--- src/rtl/rf_write_queue_pkg.sv ---
// Shared types for the register-file write queue: data/select widths and the queue entry layout.
package rf_write_queue_pkg;
    localparam int REG_SEL_W = 3;
    localparam int DATA_W    = 16;

    typedef struct packed {
        logic                 valid;
        logic [REG_SEL_W-1:0] regSel;
        logic [DATA_W-1:0]    data;
    } rfwqEntry_t;
endpackage

--- src/rtl/rf_write_queue_if.sv ---
// Writeback request, register-file write port and pending-write lookup signals of rf_write_queue.
interface rf_write_queue_if #(parameter int PTR_W = 2);
    import rf_write_queue_pkg::*;

    logic                 inValid;
    logic [REG_SEL_W-1:0] inReg;
    logic [DATA_W-1:0]    inData;
    logic                 inReady;
    logic                 drainStall;
    logic [REG_SEL_W-1:0] writeRegSel;
    logic [DATA_W-1:0]    writeData;
    logic                 writeEn;
    logic [REG_SEL_W-1:0] readReg1Sel;
    logic [REG_SEL_W-1:0] readReg2Sel;
    logic                 hit1;
    logic                 hit2;
    logic [DATA_W-1:0]    fwdData1;
    logic [DATA_W-1:0]    fwdData2;
    logic [PTR_W:0]       count;

    modport master (
        output inValid, inReg, inData, drainStall, readReg1Sel, readReg2Sel,
        input  inReady, writeRegSel, writeData, writeEn, hit1, hit2, fwdData1, fwdData2, count
    );

    modport slave (
        input  inValid, inReg, inData, drainStall, readReg1Sel, readReg2Sel,
        output inReady, writeRegSel, writeData, writeEn, hit1, hit2, fwdData1, fwdData2, count
    );
endinterface

--- src/rtl/rf_write_queue_match.sv ---
// Pending-write lookup: finds the youngest valid entry whose register equals sel.
module rfwq_match
    import rf_write_queue_pkg::*;
#(
    parameter int DEPTH = 4,
    parameter int PTR_W = 2
) (
    input  rfwqEntry_t [DEPTH-1:0] entries,
    input  logic [PTR_W-1:0]       tail,
    input  logic [REG_SEL_W-1:0]   sel,
    output logic                   hit,
    output logic [DATA_W-1:0]      data
);
    logic [PTR_W-1:0] idx;

    // Walk from tail (oldest slot) toward tail-1 (youngest) so the last match wins.
    always_comb begin
        hit  = 1'b0;
        data = '0;
        idx  = '0;
        for (int i = 0; i < DEPTH; i++) begin
            idx = tail + PTR_W'(i);
            if (entries[idx].valid && entries[idx].regSel == sel) begin
                hit  = 1'b1;
                data = entries[idx].data;
            end
        end
    end
endmodule

--- src/rtl/rf_write_queue.sv ---
// In-order writeback queue draining into the register-file write port, with pending-write forwarding.
// Optional same-cycle bypass of an empty queue: define RFWQ_PASSTHRU_EN.
module rf_write_queue
    import rf_write_queue_pkg::*;
#(
    parameter int DEPTH = 4,
    parameter int PTR_W = 2
) (
    input  logic              clk,
    input  logic              rst,
    rf_write_queue_if.slave   q
);
    rfwqEntry_t [DEPTH-1:0] entries;
    logic [PTR_W-1:0]       head;
    logic [PTR_W-1:0]       tail;
    logic [PTR_W:0]         cnt;

    logic notEmpty, full, passThru, push, pop;
    logic hitRaw1, hitRaw2;
    logic [DATA_W-1:0] fwdRaw1, fwdRaw2;

    assign notEmpty = (cnt != '0);
    assign full     = (cnt == (PTR_W+1)'(DEPTH));

`ifdef RFWQ_PASSTHRU_EN
    assign passThru = ~notEmpty & q.inValid & ~q.drainStall;
`else
    assign passThru = 1'b0;
`endif

    assign q.inReady = ~full;
    assign q.count   = cnt;
    assign push      = q.inValid & ~full & ~passThru;
    assign pop       = notEmpty & ~q.drainStall;

    // Outputs are forced quiet during reset so a discarded entry can never reach the file.
    always_comb begin
        q.writeEn     = 1'b0;
        q.writeRegSel = '0;
        q.writeData   = '0;
        if (!rst) begin
            if (notEmpty) begin
                q.writeEn     = pop;
                q.writeRegSel = entries[head].regSel;
                q.writeData   = entries[head].data;
            end else if (passThru) begin
                q.writeEn     = 1'b1;
                q.writeRegSel = q.inReg;
                q.writeData   = q.inData;
            end
        end
    end

    rfwq_match #(.DEPTH(DEPTH), .PTR_W(PTR_W)) uMatch1 (
        .entries(entries), .tail(tail), .sel(q.readReg1Sel), .hit(hitRaw1), .data(fwdRaw1)
    );
    rfwq_match #(.DEPTH(DEPTH), .PTR_W(PTR_W)) uMatch2 (
        .entries(entries), .tail(tail), .sel(q.readReg2Sel), .hit(hitRaw2), .data(fwdRaw2)
    );

    assign q.hit1     = hitRaw1 & ~rst;
    assign q.hit2     = hitRaw2 & ~rst;
    assign q.fwdData1 = rst ? '0 : fwdRaw1;
    assign q.fwdData2 = rst ? '0 : fwdRaw2;

    always_ff @(posedge clk) begin
        if (rst) begin
            head <= '0;
            tail <= '0;
            cnt  <= '0;
            for (int i = 0; i < DEPTH; i++) entries[i].valid <= 1'b0;
        end else begin
            if (push) begin
                entries[tail].valid  <= 1'b1;
                entries[tail].regSel <= q.inReg;
                entries[tail].data   <= q.inData;
                tail                 <= tail + 1'b1;
            end
            if (pop) begin
                entries[head].valid <= 1'b0;
                head                <= head + 1'b1;
            end
            case ({push, pop})
                2'b10:   cnt <= cnt + 1'b1;
                2'b01:   cnt <= cnt - 1'b1;
                default: cnt <= cnt;
            endcase
        end
    end
endmodule

--- src/flat_wrapper.sv ---
// flat-port wrapper written by rule: the top's interface ports become plain ports
module rf_write_queue_flat import rf_write_queue_pkg::*;
#(
    parameter int DEPTH = 4,
    parameter int PTR_W = 2
)
  (clk, rst, q_inValid, q_inReg, q_inData, q_drainStall, q_readReg1Sel, q_readReg2Sel, q_inReady, q_writeRegSel, q_writeData, q_writeEn, q_hit1, q_hit2, q_fwdData1, q_fwdData2, q_count);
  rf_write_queue_if #(.PTR_W(PTR_W)) q_i ();
  input  logic clk;
  input  logic rst;
  input wire logic [$bits(q_i.inValid)-1:0] q_inValid;
  input wire logic [$bits(q_i.inReg)-1:0] q_inReg;
  input wire logic [$bits(q_i.inData)-1:0] q_inData;
  input wire logic [$bits(q_i.drainStall)-1:0] q_drainStall;
  input wire logic [$bits(q_i.readReg1Sel)-1:0] q_readReg1Sel;
  input wire logic [$bits(q_i.readReg2Sel)-1:0] q_readReg2Sel;
  output wire logic [$bits(q_i.inReady)-1:0] q_inReady;
  output wire logic [$bits(q_i.writeRegSel)-1:0] q_writeRegSel;
  output wire logic [$bits(q_i.writeData)-1:0] q_writeData;
  output wire logic [$bits(q_i.writeEn)-1:0] q_writeEn;
  output wire logic [$bits(q_i.hit1)-1:0] q_hit1;
  output wire logic [$bits(q_i.hit2)-1:0] q_hit2;
  output wire logic [$bits(q_i.fwdData1)-1:0] q_fwdData1;
  output wire logic [$bits(q_i.fwdData2)-1:0] q_fwdData2;
  output wire logic [$bits(q_i.count)-1:0] q_count;
  assign q_i.inValid = q_inValid;
  assign q_i.inReg = q_inReg;
  assign q_i.inData = q_inData;
  assign q_i.drainStall = q_drainStall;
  assign q_i.readReg1Sel = q_readReg1Sel;
  assign q_i.readReg2Sel = q_readReg2Sel;
  assign q_inReady = q_i.inReady;
  assign q_writeRegSel = q_i.writeRegSel;
  assign q_writeData = q_i.writeData;
  assign q_writeEn = q_i.writeEn;
  assign q_hit1 = q_i.hit1;
  assign q_hit2 = q_i.hit2;
  assign q_fwdData1 = q_i.fwdData1;
  assign q_fwdData2 = q_i.fwdData2;
  assign q_count = q_i.count;
  rf_write_queue #(.DEPTH(DEPTH), .PTR_W(PTR_W)) u_core (.clk(clk), .rst(rst), .q(q_i));
endmodule
--- config.mk ---
export PLATFORM = asap7
export DESIGN_NAME = rf_write_queue_flat
export DESIGN_NICKNAME = d
export VERILOG_FILES = /design/src/rtl/rf_write_queue_pkg.sv /design/src/rtl/rf_write_queue_if.sv /design/src/rtl/rf_write_queue_match.sv /design/src/rtl/rf_write_queue.sv /design/src/flat_wrapper.sv
export SDC_FILE = /design/constraint.sdc
export NUM_CORES = 1
export LEC_CHECK = 0
export ABC_AREA = 0
export BUFFER_PORTS_ARGS = -buffer_cell BUFx2_ASAP7_75t_R
export CELL_PAD_IN_SITES_DETAIL_PLACEMENT = 2
export CELL_PAD_IN_SITES_GLOBAL_PLACEMENT = 2
export CORE_UTILIZATION = 42
export CORNER = BC
export CTS_BUF_LIST = BUFx8_ASAP7_75t_R
export DETAILED_ROUTE_END_ITERATION = 16
export PLACE_DENSITY_LB_ADDON = 0.1
export REMOVE_ABC_BUFFERS = 1
export SYNTH_ARGS = -nofsm -noshare
export SYNTH_HDL_FRONTEND = slang
export SYNTH_SLANG_ARGS = --single-unit
--- constraint.sdc ---
# times in ps, capacitances in fF
create_clock -name clk -period 450 [get_ports clk]
set_input_delay 67.5 -clock clk [delete_from_list [all_inputs] [get_ports clk]]
set_output_delay 67.5 -clock clk [all_outputs]
set_load 2 [all_outputs]
# --- Word level (Yosys, flattened, before mapping) ---
# Cells that the tools add are included.
op_classes:
  order_cmp: 7
  n_addsub: 6
  muxes: 50
  n_bitwise: 7
  n_reduce_logical: 12
  n_eq_ne: 11
ops:
  columns: ["cell", "count"]
  rows:
  - ["bitwise mux 80 bit", 4]
  - ["two-way mux 80 bit", 3]
  - ["two-way mux 16 bit", 13]
  - ["binary-select mux 20 bit (select 2 bit)", 5]
  - ["demux 20 bit (select 2 bit)", 4]
  - ["two-way mux 20 bit", 6]
  - ["two-way mux 19 bit", 2]
  - ["== test 3 bit", 8]
  - ["less-than comparator 2 x 3 -> 1 bit (second input constant)", 5]
  - ["logical AND 1 bit", 10]
  - ["two-way mux 1 bit", 10]
  - ["two-way mux 3 bit", 2]
  - ["one-hot mux 3 bit (2 select lines)", 1]
  - ["adder 2 x 1 -> 2 bit (second input constant)", 2]
  - ["adder 2 bit (second input constant)", 2]
  - ["AND 1 bit", 4]
  - [">= comparator 2 x 1 -> 1 bit (second input constant)", 2]
  - ["adder 3 x 1 -> 3 bit (second input constant)", 1]
  - ["== test 3 bit (second input constant)", 1]
  - ["inverter 1 bit", 3]
  - ["nonzero test 3 bit", 1]
  - ["subtractor 3 x 1 -> 3 bit (second input constant)", 1]
  - ["== test 2 x 1 -> 1 bit (second input constant)", 1]
  - ["== test 2 bit (second input constant)", 1]
  - ["nonzero test 2 bit", 1]
word_totals:
  regBits: 87
  wordCells: 108
  output_inout_bits: 58
  inputBits: 29

# --- Logic depth before layout (Yosys ltp) ---
# Gate-level depths: netlist of the first run.
logic_depth:
  depth_word: 11
  ltp_mapped: 12

# --- By module ---
# From an unflattened synthesis of the first run, not the netlist that was laid out.
hier_totals:
  hier_cells: 1500
  area_unflattened_um2: 160.672
modules_own_cells:
  columns: ["module", "cells_per_inst", "n_inst", "area_each_um2"]
  rows:
  - ["rfwq_match", 476, 2, 47.808]
  - ["rf_write_queue", 548, 1, 65.056]

# --- Worst setup path after synthesis of the first run ---
# No wires, ideal clock.
synth_path:
  kind: "flip-flop to output port"
  startpoint: "register u_core.tail[0]"
  endpoint: "output port q_fwdData2[10]"
  stages_incl_launch_ff: 10
  t_required_ps: 382.5
  path_buffers: 5
  setup_slack_ps: 129.7
  arrival_time_ps: 252.8
  cell_sequence: "DFFHQNx1 > INVx2 > BUFx2 > BUFx2 > BUFx2 > BUFx2 > BUFx2 > AOI21x1 > AOI22x1 > OA211x2"
synth_between:
  elab_chain_cells: 9
  word_cells_on_any_way: 24
  cone_classes: "add/sub (3); eq/ne (4); mux (13); reduce/logical (4)"
synth_rtl:
  columns: ["item", "line", "source"]
  rows:
  - ["start, declared", "rf_write_queue.sv:15", "logic [PTR_W-1:0] tail;"]
  - ["start signal, assigned", "rf_write_queue.sv:77", "tail <= tail + 1'b1;"]
  - ["adder 2 x 1 -> 2 bit or binary-select mux 20 bit (select 2 bit) (tied branches)", "rf_write_queue_match.sv:22, rf_write_queue_match.sv:23, rf_write_queue_match.sv:25", null]
  - ["binary-select mux 20 bit (select 2 bit) or two-way mux 20 bit (tied branches)", "rf_write_queue_match.sv:23, rf_write_queue_match.sv:25", null]
  - ["two-way mux 20 bit (implied by the code) or == test 3 bit (tied branches)", "rf_write_queue_match.sv:25, rf_write_queue_match.sv:23", null]
  - ["== test 3 bit or logical AND 1 bit (tied branches)", "rf_write_queue_match.sv:23", "if (entries[idx].valid && entries[idx].regSel == sel) begin"]
  - ["logical AND 1 bit or two-way mux 16 bit (tied branches)", "rf_write_queue_match.sv:23", null]
  - ["two-way mux 16 bit (2 in series)", "rf_write_queue_match.sv:23", null]
  - ["two-way mux 16 bit *", "rf_write_queue_match.sv:23", null]
  - ["two-way mux 16 bit *", "rf_write_queue.sv:64", "assign q.fwdData2 = rst ? '0 : fwdRaw2;"]
  - ["end, declared", "flat_wrapper.sv:24", "output wire logic [$bits(q_i.fwdData2)-1:0] q_fwdData2;"]
# Mark *: on every way between the ends. The rest lies on a longest branch, timed or not. The select of a mux whose other input is x is not followed.

# --- Worst setup path after layout of the first run ---
layout_path:
  startpoint: "register u_core.tail[1]"
  endpoint: "output port q_fwdData2[0]"
# The elaborated chain is that of the path after synthesis.

==> results.json, run 1 <==
{
  "status": "finished, final reports clean",
  "hold_end": "u_core.entries[74]$_DFFE_PN_",
  "synth.distinct_cells": 38,
  "io_pins": 87,
  "finalCritPeriodShare_pct": 97.3,
  "nets": 1133,
  "synth-seq-area-share_pct": 21.1,
  "gp_congestion": 0.574,
  "whs_path_depth": 2,
  "rsz0062_at_grt": "no",
  "cts_tree": "built",
  "syn_avg_cell_area_um2": 0.112,
  "netlist_instances": 1068,
  "postRouteAntennaNets": 0,
  "async_flop_share_pct": 0,
  "dieWidth_um": 18.9,
  "synth.area.top_cells": "DFFHQNx1 (21%), AO21x1 (9.5%), NAND2x1 (8.8%), OA21x2 (8.2%), AND2x2 (7.7%)",
  "yosys.area.top_type": "DFFHQNx1",
  "drv_cap": 0,
  "die_h_um": 18.9,
  "yosysWarnings": 1,
  "syn_to_final_growth_pct": 6.59,
  "grt_pass1_wl_um": 4950,
  "place_area_um2": 125,
  "finalSetupViolCount": 0,
  "power.static_leakage_uw": 0.0866,
  "grt_max_degree": 67,
  "drc": 0,
  "m3_length_um": 1640,
  "drt_wl_total_um": 3250,
  "drtIter0Drc": 214,
  "worst_slack_ps": 12.1,
  "antennaDiodeCount": 0,
  "m4_length_um": 172,
  "synthDominantCellAreaShare_pct": 21.1,
  "slew_violations": 0,
  "cts_sinks": 87,
  "layout.cells.non_filler": 1233,
  "fillers": 1990,
  "r2r-start": "u_core.tail[1]$_SDFFE_PP0P_",
  "timing.rr.end": "u_core.entries[33]$_DFFE_PN_",
  "fin_worst_skew_ps": 3.29,
  "hpwl_um": 2290,
  "cp-end-kind": "output port",
  "grt_usage_pct": 10.9,
  "synth_seq_cells": 87,
  "path_class": "flip-flop to output port",
  "worstHoldStart": "q_inData[14]",
  "whs_ps": 38.0,
  "cp.arrival_ps": 370,
  "min_path_type": "input port to flip-flop",
  "viasPerCell": 7.80,
  "power_density_nw_per_um2": 13100,
  "final_cell_mix": "AO21x1 (132), NAND2x1 (121), AND2x2 (106)",
  "place_inst": 1213,
  "finalInstanceArea_um2": 128,
  "crit_fanout": 19,
  "initial_utilization_pct": 42.6,
  "synthFlopType": "DFFHQNx1",
  "vias": 9616,
  "synth.cell_area_um2": 120,
  "startpoint_type": "flip-flop",
  "multi_input_area_um2": 84.7,
  "m2_length_um": 1380,
  "tightest_slew_ps": 147,
  "clk_latency_ps": 43,
  "grt-ovfl-total": 0,
  "finalHoldViolCount": 0,
  "core-area_um2": 282,
  "vdd_drop_max_mv": 2.97,
  "min_period_ps": 438,
  "critical_path_required_ps": 383,
  "top_layer": "M5",
  "max-clock-path-buffers": 2,
  "setup_tns_ps": 0,
  "r2r_slack_ps": 167,
  "cts_made_buffers": 9,
  "post-place-ws_ps": 49.0,
  "routedWlPerCell_um": 2.64,
  "cts_max_level": 3,
  "portBuffers": 86,
  "die_area_um2": 357,
  "worstRegToRegCells": 6,
  "mostFrequentLayoutCell": "AO21x1",
  "drive_above_1_share_pct": 41.4,
  "clockRootBuffer": "BUFx8",
  "rows": 62,
  "fmax_ghz": 2.28,
  "seqCellArea_um2": 25.4,
  "slew_headroom_pct": 53.9,
  "cts.clk_slew.worst_paths_ps": 19,
  "drtPass1Iterations": 4,
  "first_global_vias": 9136
}
==> registers in the layout (all words and copies together), names as in the netlist <==
register        cells
u_core.q.count      3
u_core.head         2
u_core.entries     80
u_core.tail         2
==> cell type report <==
type,instances,area share [%]
Inverter,66,2.29
Clock inverter,6,0.422
Timing Repair Buffer,112,7.02
Multi-Input combinational cell,828,66.2
Tap cell,124,2.83
Sequential cell,87,19.9
Clock buffer,10,1.37
==> per-stage QoR <==
step	util [%]	total power, uW
after floorplan	-	1340
after global placement	44.4	1440
after global routing	45.4	1730
after CTS	45.2	1680
after detailed placement	44.4	1440
final	45.4	1670
==> critical path, stage by stage, from the launching register on <==
cell      delay (ps)
DFFHQNx3          68
BUFx3             34
NAND2x1           18
OA211x2           24
OA222x2           26
OA211x2           27
AND3x1            31
NOR2x2            28
AND2x2            24
OA211x2           22
BUFx2             17
==> repair_timing <==
item / in CTS / in global routing
cloned: 0 / 1
setup endpoints to repair: 10 / 19
gates resized for setup: 1 / 2
hold buffers: 0 / 0
endpoints found under the hold margin: 0 / 0
setup buffers: 0 / 3
pin swaps: 1 / 3
==> metal layers <==
metal  GRT usage [%]  vias to the layer above
M7                 0                        -
M6                 0                        0
M5              1.90                        0
M4              1.63                       63
M3              23.1                      356
M2              25.7                     5473
M1                 -                     3724
==> cell families after synthesis <==
| kind of cell | after synthesis | share of synthesized area, % |
|---|---|---|
| compound gates | 411 | 37.7 |
| simple gates | 386 | 28.7 |
| buf+inv | 154 | 8.42 |
| flops | 87 | 21.1 |
| xor+xnor | 30 | 4.06 |
==> report_power, final <==
group	leakage (uW)	switching, uW	internal (uW)	total (uW)
clock	0.00193	123	110	233
sequential	0.0133	123	426	549
combinational	0.0713	417	472	889
==> worst max-delay path by stage <==
stage	cells past startpoint	slack, ps	from	end
finish	10	12	u_core.tail[1]$_SDFFE_PP0P_	q_fwdData2[0]
global route	10	0.4	u_core.tail[1]$_SDFFE_PP0P_	q_fwdData2[15]
CTS	10	2	u_core.tail[1]$_SDFFE_PP0P_	q_fwdData2[5]
detailed placement	10	49	u_core.tail[1]$_SDFFE_PP0P_	q_fwdData2[5]
global placement	10	50	u_core.tail[1]$_SDFFE_PP0P_	q_fwdData2[5]
floorplan	8	-310	u_core.tail[1]$_SDFFE_PP0P_	q_fwdData1[15]
==> synthesized netlist by cell type, types with 5 or more instances <==
| cell | n |
|---|---|
| AOI211x1 | 8 |
| INVx1 | 64 |
| BUFx3 | 10 |
| OAI21x1 | 16 |
| OA21x2 | 97 |
| AO21x1 | 131 |
| BUFx2 | 68 |
| OR2x2 | 5 |
| XNOR2x2 | 21 |
| NOR2x1 | 104 |
| AOI22x1 | 14 |
| DFFHQNx1 | 87 |
| XOR2x2 | 5 |
| AO221x1 | 6 |
| AND2x2 | 106 |
| NAND2x1 | 121 |
| BUFx6f | 6 |
| AOI221x1 | 11 |
| AND3x1 | 18 |
| OA211x2 | 78 |
| OR3x1 | 20 |
| AOI21x1 | 42 |
Note: power is estimated with default switching activity, not from simulation.
==> run 2, diff against run 1 <==
CAP_MARGIN = 25   (was unset)
SETUP_SLACK_MARGIN = 40.0   (was unset)
==> run 2 against run 1 <==
  * Non-clock buffer count up 25
  * Combinational power up 2.4%
  * Critical path type unchanged
  * Sequential share of layout area down 0.57 points
  * Worst setup slack better by 32 ps
  * Wire length up 2.6%
  * Register-to-register slack better by 4 ps
  * Clock-buffer cell count unchanged
  * Total power up 1.3%
  * Largest power group unchanged
  * Critical path depth up 1
  * Via count up 1.9%
  * First-iteration DRC count down 12%
==> results.json, run 2 (synthesized netlist as in run 1, its figures left out) <==
{
  "status": "finished, final reports clean",
  "m4_length_um": 183,
  "clkPwrFrac_pct": 13.8,
  "routedWlPerCell_um": 2.65,
  "power.static_leakage_uw": 0.0923,
  "combPwrFrac_pct": 53.7,
  "slew_headroom_pct": 56.1,
  "portBuffers": 86,
  "cts_sinks": 87,
  "antennaDiodeCount": 0,
  "finalCritPeriodShare_pct": 90.1,
  "critPathSlowestCell": "DFFHQNx3",
  "dieWidth_um": 18.9,
  "final_cell_mix": "AO21x1 (129), NAND2x1 (121), NOR2x1 (103), AND2x2 (103), OA21x2 (97)",
  "cts_tree": "built",
  "crit_fanout": 9,
  "pwr-share-seq_pct": 32.4,
  "slowest_delay_ps": 66,
  "tightest_slew_ps": 141,
  "initial_utilization_pct": 42.6,
  "cp_cell_sequence": "BUFx6f > AND2x2 > AO21x2 > XNOR2x2 > AND3x1 > OA211x2 > NOR2x2 > BUFx6f > AOI22x1 > OA211x2 > BUFx2",
  "post-place-ws_ps": 49.0,
  "grt_pass1_wl_um": 5040,
  "path_class": "flip-flop to output port",
  "drc": 0,
  "power_density_nw_per_um2": 12900,
  "nets": 1159,
  "m3_length_um": 1690,
  "cp-end-kind": "output port",
  "finalInstanceArea_um2": 132,
  "critical_path_required_ps": 383,
  "drv_cap": 0,
  "postRouteAntennaNets": 0,
  "finalHoldViolCount": 0,
  "whs_ps": 38.2,
  "cts_max_level": 3,
  "switching_share_pct": 39.6,
  "finalSetupViolCount": 0,
  "die_h_um": 18.9,
  "m2_length_um": 1400,
  "min_period_ps": 406,
  "grt_usage_pct": 11.1,
  "r2r-start": "u_core.tail[0]$_SDFFE_PP0P_",
  "whs_path_depth": 2,
  "die_area_um2": 357,
  "drt_wl_total_um": 3340,
  "largest_register": "u_core.entries",
  "fin_worst_skew_ps": 3.38,
  "worstHoldStart": "q_inData[13]",
  "hold_end": "u_core.entries[73]$_DFFE_PN_",
  "io_pins": 87,
  "place_area_um2": 125,
  "vias": 9795,
  "vdd_drop_max_mv": 3.01,
  "fin_util_pct": 46.7,
  "internal_power_uw": 1020,
  "cp.arrival_ps": 338,
  "worstRegToRegCells": 7,
  "rsz0062_at_grt": "yes",
  "cts_made_buffers": 9,
  "largest_register_ffs": 80,
  "slew_violations": 0,
  "switchingPower_uw": 671,
  "r2r_slack_ps": 171,
  "max-clock-path-buffers": 2,
  "clk_latency_ps": 43,
  "timing.rr.end": "u_core.entries[33]$_DFFE_PN_",
  "drive_above_1_share_pct": 43.3,
  "hpwl_um": 2290,
  "startpoint_type": "flip-flop",
  "ctsHoldBuffers": 0,
  "core-area_um2": 282,
  "min_path_type": "input port to flip-flop",
  "gp_congestion": 0.574,
  "rows": 62,
  "clockRootBuffer": "BUFx8",
  "grt_max_degree": 67,
  "mostFrequentLayoutCell": "AO21x1",
  "worst_slack_ps": 44.5,
  "fmax_ghz": 2.47,
  "drtPass1Iterations": 3,
  "viasPerCell": 7.78,
  "drtIter0Drc": 188,
  "first_global_vias": 9222,
  "place_inst": 1213,
  "cts.clk_slew.worst_paths_ps": 18,
  "syn_to_final_growth_pct": 9.73,
  "layout.cells.non_filler": 1259,
  "grt-ovfl-total": 0
}
-- run 2: worst max path at each step --
stage	start	end	slack, ps	cells past startpoint
global route	u_core.tail[1]$_SDFFE_PP0P_	q_fwdData1[15]	36	12
CTS	u_core.tail[1]$_SDFFE_PP0P_	q_fwdData2[0]	40	10
detailed placement	u_core.tail[1]$_SDFFE_PP0P_	q_fwdData2[5]	49	10
global placement	u_core.tail[1]$_SDFFE_PP0P_	q_fwdData2[5]	50	10
finish	u_core.tail[1]$_SDFFE_PP0P_	q_fwdData2[12]	44	11
floorplan	u_core.tail[1]$_SDFFE_PP0P_	q_fwdData1[15]	-310	8
-- run 2: per-layer routing --
layer	track usage [%]	up-vias	share of wire (%)
M5	1.84	0	1.8
M3	23.9	371	51
M1	-	3779	-
M6	0	0	0
M2	26.1	5579	42
M7	0	-	0
M4	1.65	66	5.5
-- run 2: repair_timing --
item / 4_1_cts / 5_1_grt
resized for setup: 18 / 33
pin swaps: 6 / 13
endpoints found under the setup margin: 33 / 33
setup buffers: 14 / 13
gates cloned: 2 / 1
-- run 2: worst max-delay path, delay by kind of cell (launching register included) --
kind / cells / cell delay [ps]
AO/OA/AOI/OAI: 4 / 91
XOR/XNOR: 1 / 23
buffers and inverters: 3 / 54
flip-flops: 1 / 66
AND/OR/NAND/NOR: 3 / 49
-- run 2: cell type report --
class                           instances  area, um2
Fill cell                            1998        150
Multi-Input combinational cell        829       85.2
Clock buffer                           10       1.75
Inverter                               66       2.96
Timing Repair Buffer                  137       12.2
Tap cell                              124       3.62
Sequential cell                        87       25.4
Clock inverter                          6      0.539
-- run 2: per-stage QoR --
stage | total power, uW | setup TNS [ps]
global placement | 1440 | 0
detailed placement | 1440 | 0
CTS | 1680 | 0
floorplan | 1340 | -16473
global route | 1750 | 0
finish | 1690 | 0
-- run 2: power groups by stage --
stage               Sequential (uW)  Clock, uW  Combinational, uW
finish                          549        234                910
floorplan                       570          0                770
global placement                558          0                879
CTS                             549        237                897
detailed placement              559          0                886
global route                    557        244                951
==> run 3, diff against run 2 <==
PLACE_DENSITY_LB_ADDON = 0.15   (was 0.1)
==> run 3 against run 2 <==
  * Critical path type unchanged
  * Non-clock buffer count fell by 8
  * Clock skew is 0.075 ps lower
  * Die area stayed put
  * Critical endpoint is now q_fwdData1[5]
  * Maximum frequency shrank 4.0%
==> results.json, run 3 (synthesized netlist as in run 1, its figures left out) <==
{
  "status": "finished, final reports clean",
  "place_inst": 1213,
  "antennaDiodeCount": 0,
  "drc": 0,
  "largest_register": "u_core.entries",
  "vdd_drop_max_mv": 3.27,
  "cts.clk_slew.worst_paths_ps": 18,
  "clk_latency_ps": 44,
  "io_pins": 87,
  "viasPerCell": 7.80,
  "fin_worst_skew_ps": 3.31,
  "drt_wl_total_um": 3280,
  "dieWidth_um": 18.9,
  "cts_max_level": 3,
  "startpoint_type": "flip-flop",
  "hpwl_um": 2270,
  "vias": 9752,
  "nets": 1151,
  "power.static_leakage_uw": 0.0913,
  "first_global_vias": 9123,
  "m3_length_um": 1670,
  "slowest_delay_ps": 55,
  "finalCritPeriodShare_pct": 93.9,
  "path_class": "flip-flop to output port",
  "portBuffers": 86,
  "finalInstanceArea_um2": 131,
  "cp_num_buf_inv": 3,
  "cts_tree": "built",
  "min_path_type": "input port to flip-flop",
  "cp.arrival_ps": 355,
  "rows": 62,
  "grt_max_degree": 84,
  "fmax_ghz": 2.37,
  "grt_pass1_wl_um": 4910,
  "core-area_um2": 282,
  "finalHoldViolCount": 0,
  "cp_cell_sequence": "BUFx6f > AND2x2 > AOI21x1 > XNOR2x2 > NAND2x1 > AOI21x1 > BUFx6f > AND2x4 > OR3x1 > AOI221x1 > BUFx3",
  "slew_headroom_pct": 47.4,
  "grt-ovfl-total": 0,
  "place_area_um2": 125,
  "whs_path_depth": 2,
  "critical-path-top-delay-family": "simple AND/OR/NAND/NOR gates",
  "die_area_um2": 357,
  "mostFrequentLayoutCell": "AO21x1",
  "grt_usage_pct": 10.9,
  "cts_sinks": 87,
  "critical_path_required_ps": 383,
  "postRouteAntennaNets": 0,
  "drtPass1Iterations": 4,
  "min_period_ps": 422,
  "rsz0062_at_grt": "yes",
  "cts_made_buffers": 9,
  "finalSetupViolCount": 0,
  "syn_to_final_growth_pct": 9.16,
  "drv_cap": 0,
  "power_density_nw_per_um2": 12900,
  "gp_congestion": 0.575,
  "crit_fanout": 29,
  "final_cell_mix": "AO21x1 (130), NAND2x1 (121), NOR2x1 (101)",
  "fin_util_pct": 46.5,
  "drive_above_1_share_pct": 42.9,
  "cp_num_cells": 11,
  "die_h_um": 18.9,
  "worstRegToRegCells": 7,
  "tightest_slew_ps": 168,
  "total_power_uw": 1690,
  "routedWlPerCell_um": 2.62,
  "max-clock-path-buffers": 2,
  "layout.cells.non_filler": 1251,
  "clockRootBuffer": "BUFx8",
  "cp-end-kind": "output port",
  "largest_register_ffs": 80,
  "critPathSlowestCell": "DFFHQNx3",
  "m4_length_um": 178,
  "m2_length_um": 1390,
  "drtIter0Drc": 148,
  "initial_utilization_pct": 42.6,
  "slew_violations": 0
}
==> run 3: cell types whose count changed in the layout (fill, tap and decap cells not counted), sizes merged <==
cell and delta:
BUF -7, INV -1
==> run 3: area by class of cell <==
| cell class | instances | area (um2) |
|---|---|---|
| Clock inverter | 5 | 0.379 |
| Clock buffer | 11 | 1.92 |
| Fill cell | 1987 | 151 |
| Multi-Input combinational cell | 829 | 85.7 |
| Tap cell | 124 | 3.62 |
| Inverter | 66 | 2.96 |
| Timing Repair Buffer | 129 | 11.1 |
| Sequential cell | 87 | 25.4 |
==> run 3: final timing paths <==
| check | from | to | slack (ps) |
|---|---|---|---|
| hold / removal | q_inReg[0] | u_core.entries[56]$_DFFE_PN_ | 39 |
| hold reg to reg | u_core.entries[75]$_DFFE_PN_ | u_core.entries[75]$_DFFE_PN_ | 52 |
| setup / recovery | u_core.tail[1]$_SDFFE_PP0P_ | q_fwdData1[5] | 28 |
| setup reg to reg | u_core.tail[0]$_SDFFE_PP0P_ | u_core.entries[28]$_DFFE_PN_ | 144 |
==> run 3: report_power, final <==
part           internal (uW)  switching [uW]  leakage [uW]
Combinational            486             421        0.0761
Clock                    116             115       0.00194
Sequential               426             126        0.0133
Total                   1030             662        0.0913
==> run 3: metrics by stage <==
| stage | setup slack, ps | hold slack (ps) | setup TNS [ps] |
|---|---|---|---|
| 6_report | 27.5 | 39.3 | 0 |
| 5_1_grt | 23.3 | 36.7 | 0 |
| 4_1_cts | 41.6 | 38.1 | 0 |
| 3_5_place_dp | 44.3 | 51.6 | 0 |
| 3_3_place_gp | 45.2 | 51.4 | 0 |
| 2_1_floorplan | -310 | 47.8 | -16473 |
==> run 3: per-layer routing <==
layer  track usage [%]  vias up  part of all wire (%)
M1                   -     3761                     -
M2                25.1     5569                    42
M3                23.4      364                    51
M4                2.22       58                   5.4
M5                1.67        0                   1.4
M6                   0        0                     0
M7                   0        -                     0
==> run 3: what timing repair did <==
action | 4_1_cts | 5_1_grt
setup buffers | 10 | 9
cloned | 1 | 2
pin swaps | 4 | 16
hold buffers | 0 | 0
endpoints found under the setup margin | 33 | 31
gates resized for setup | 10 | 35
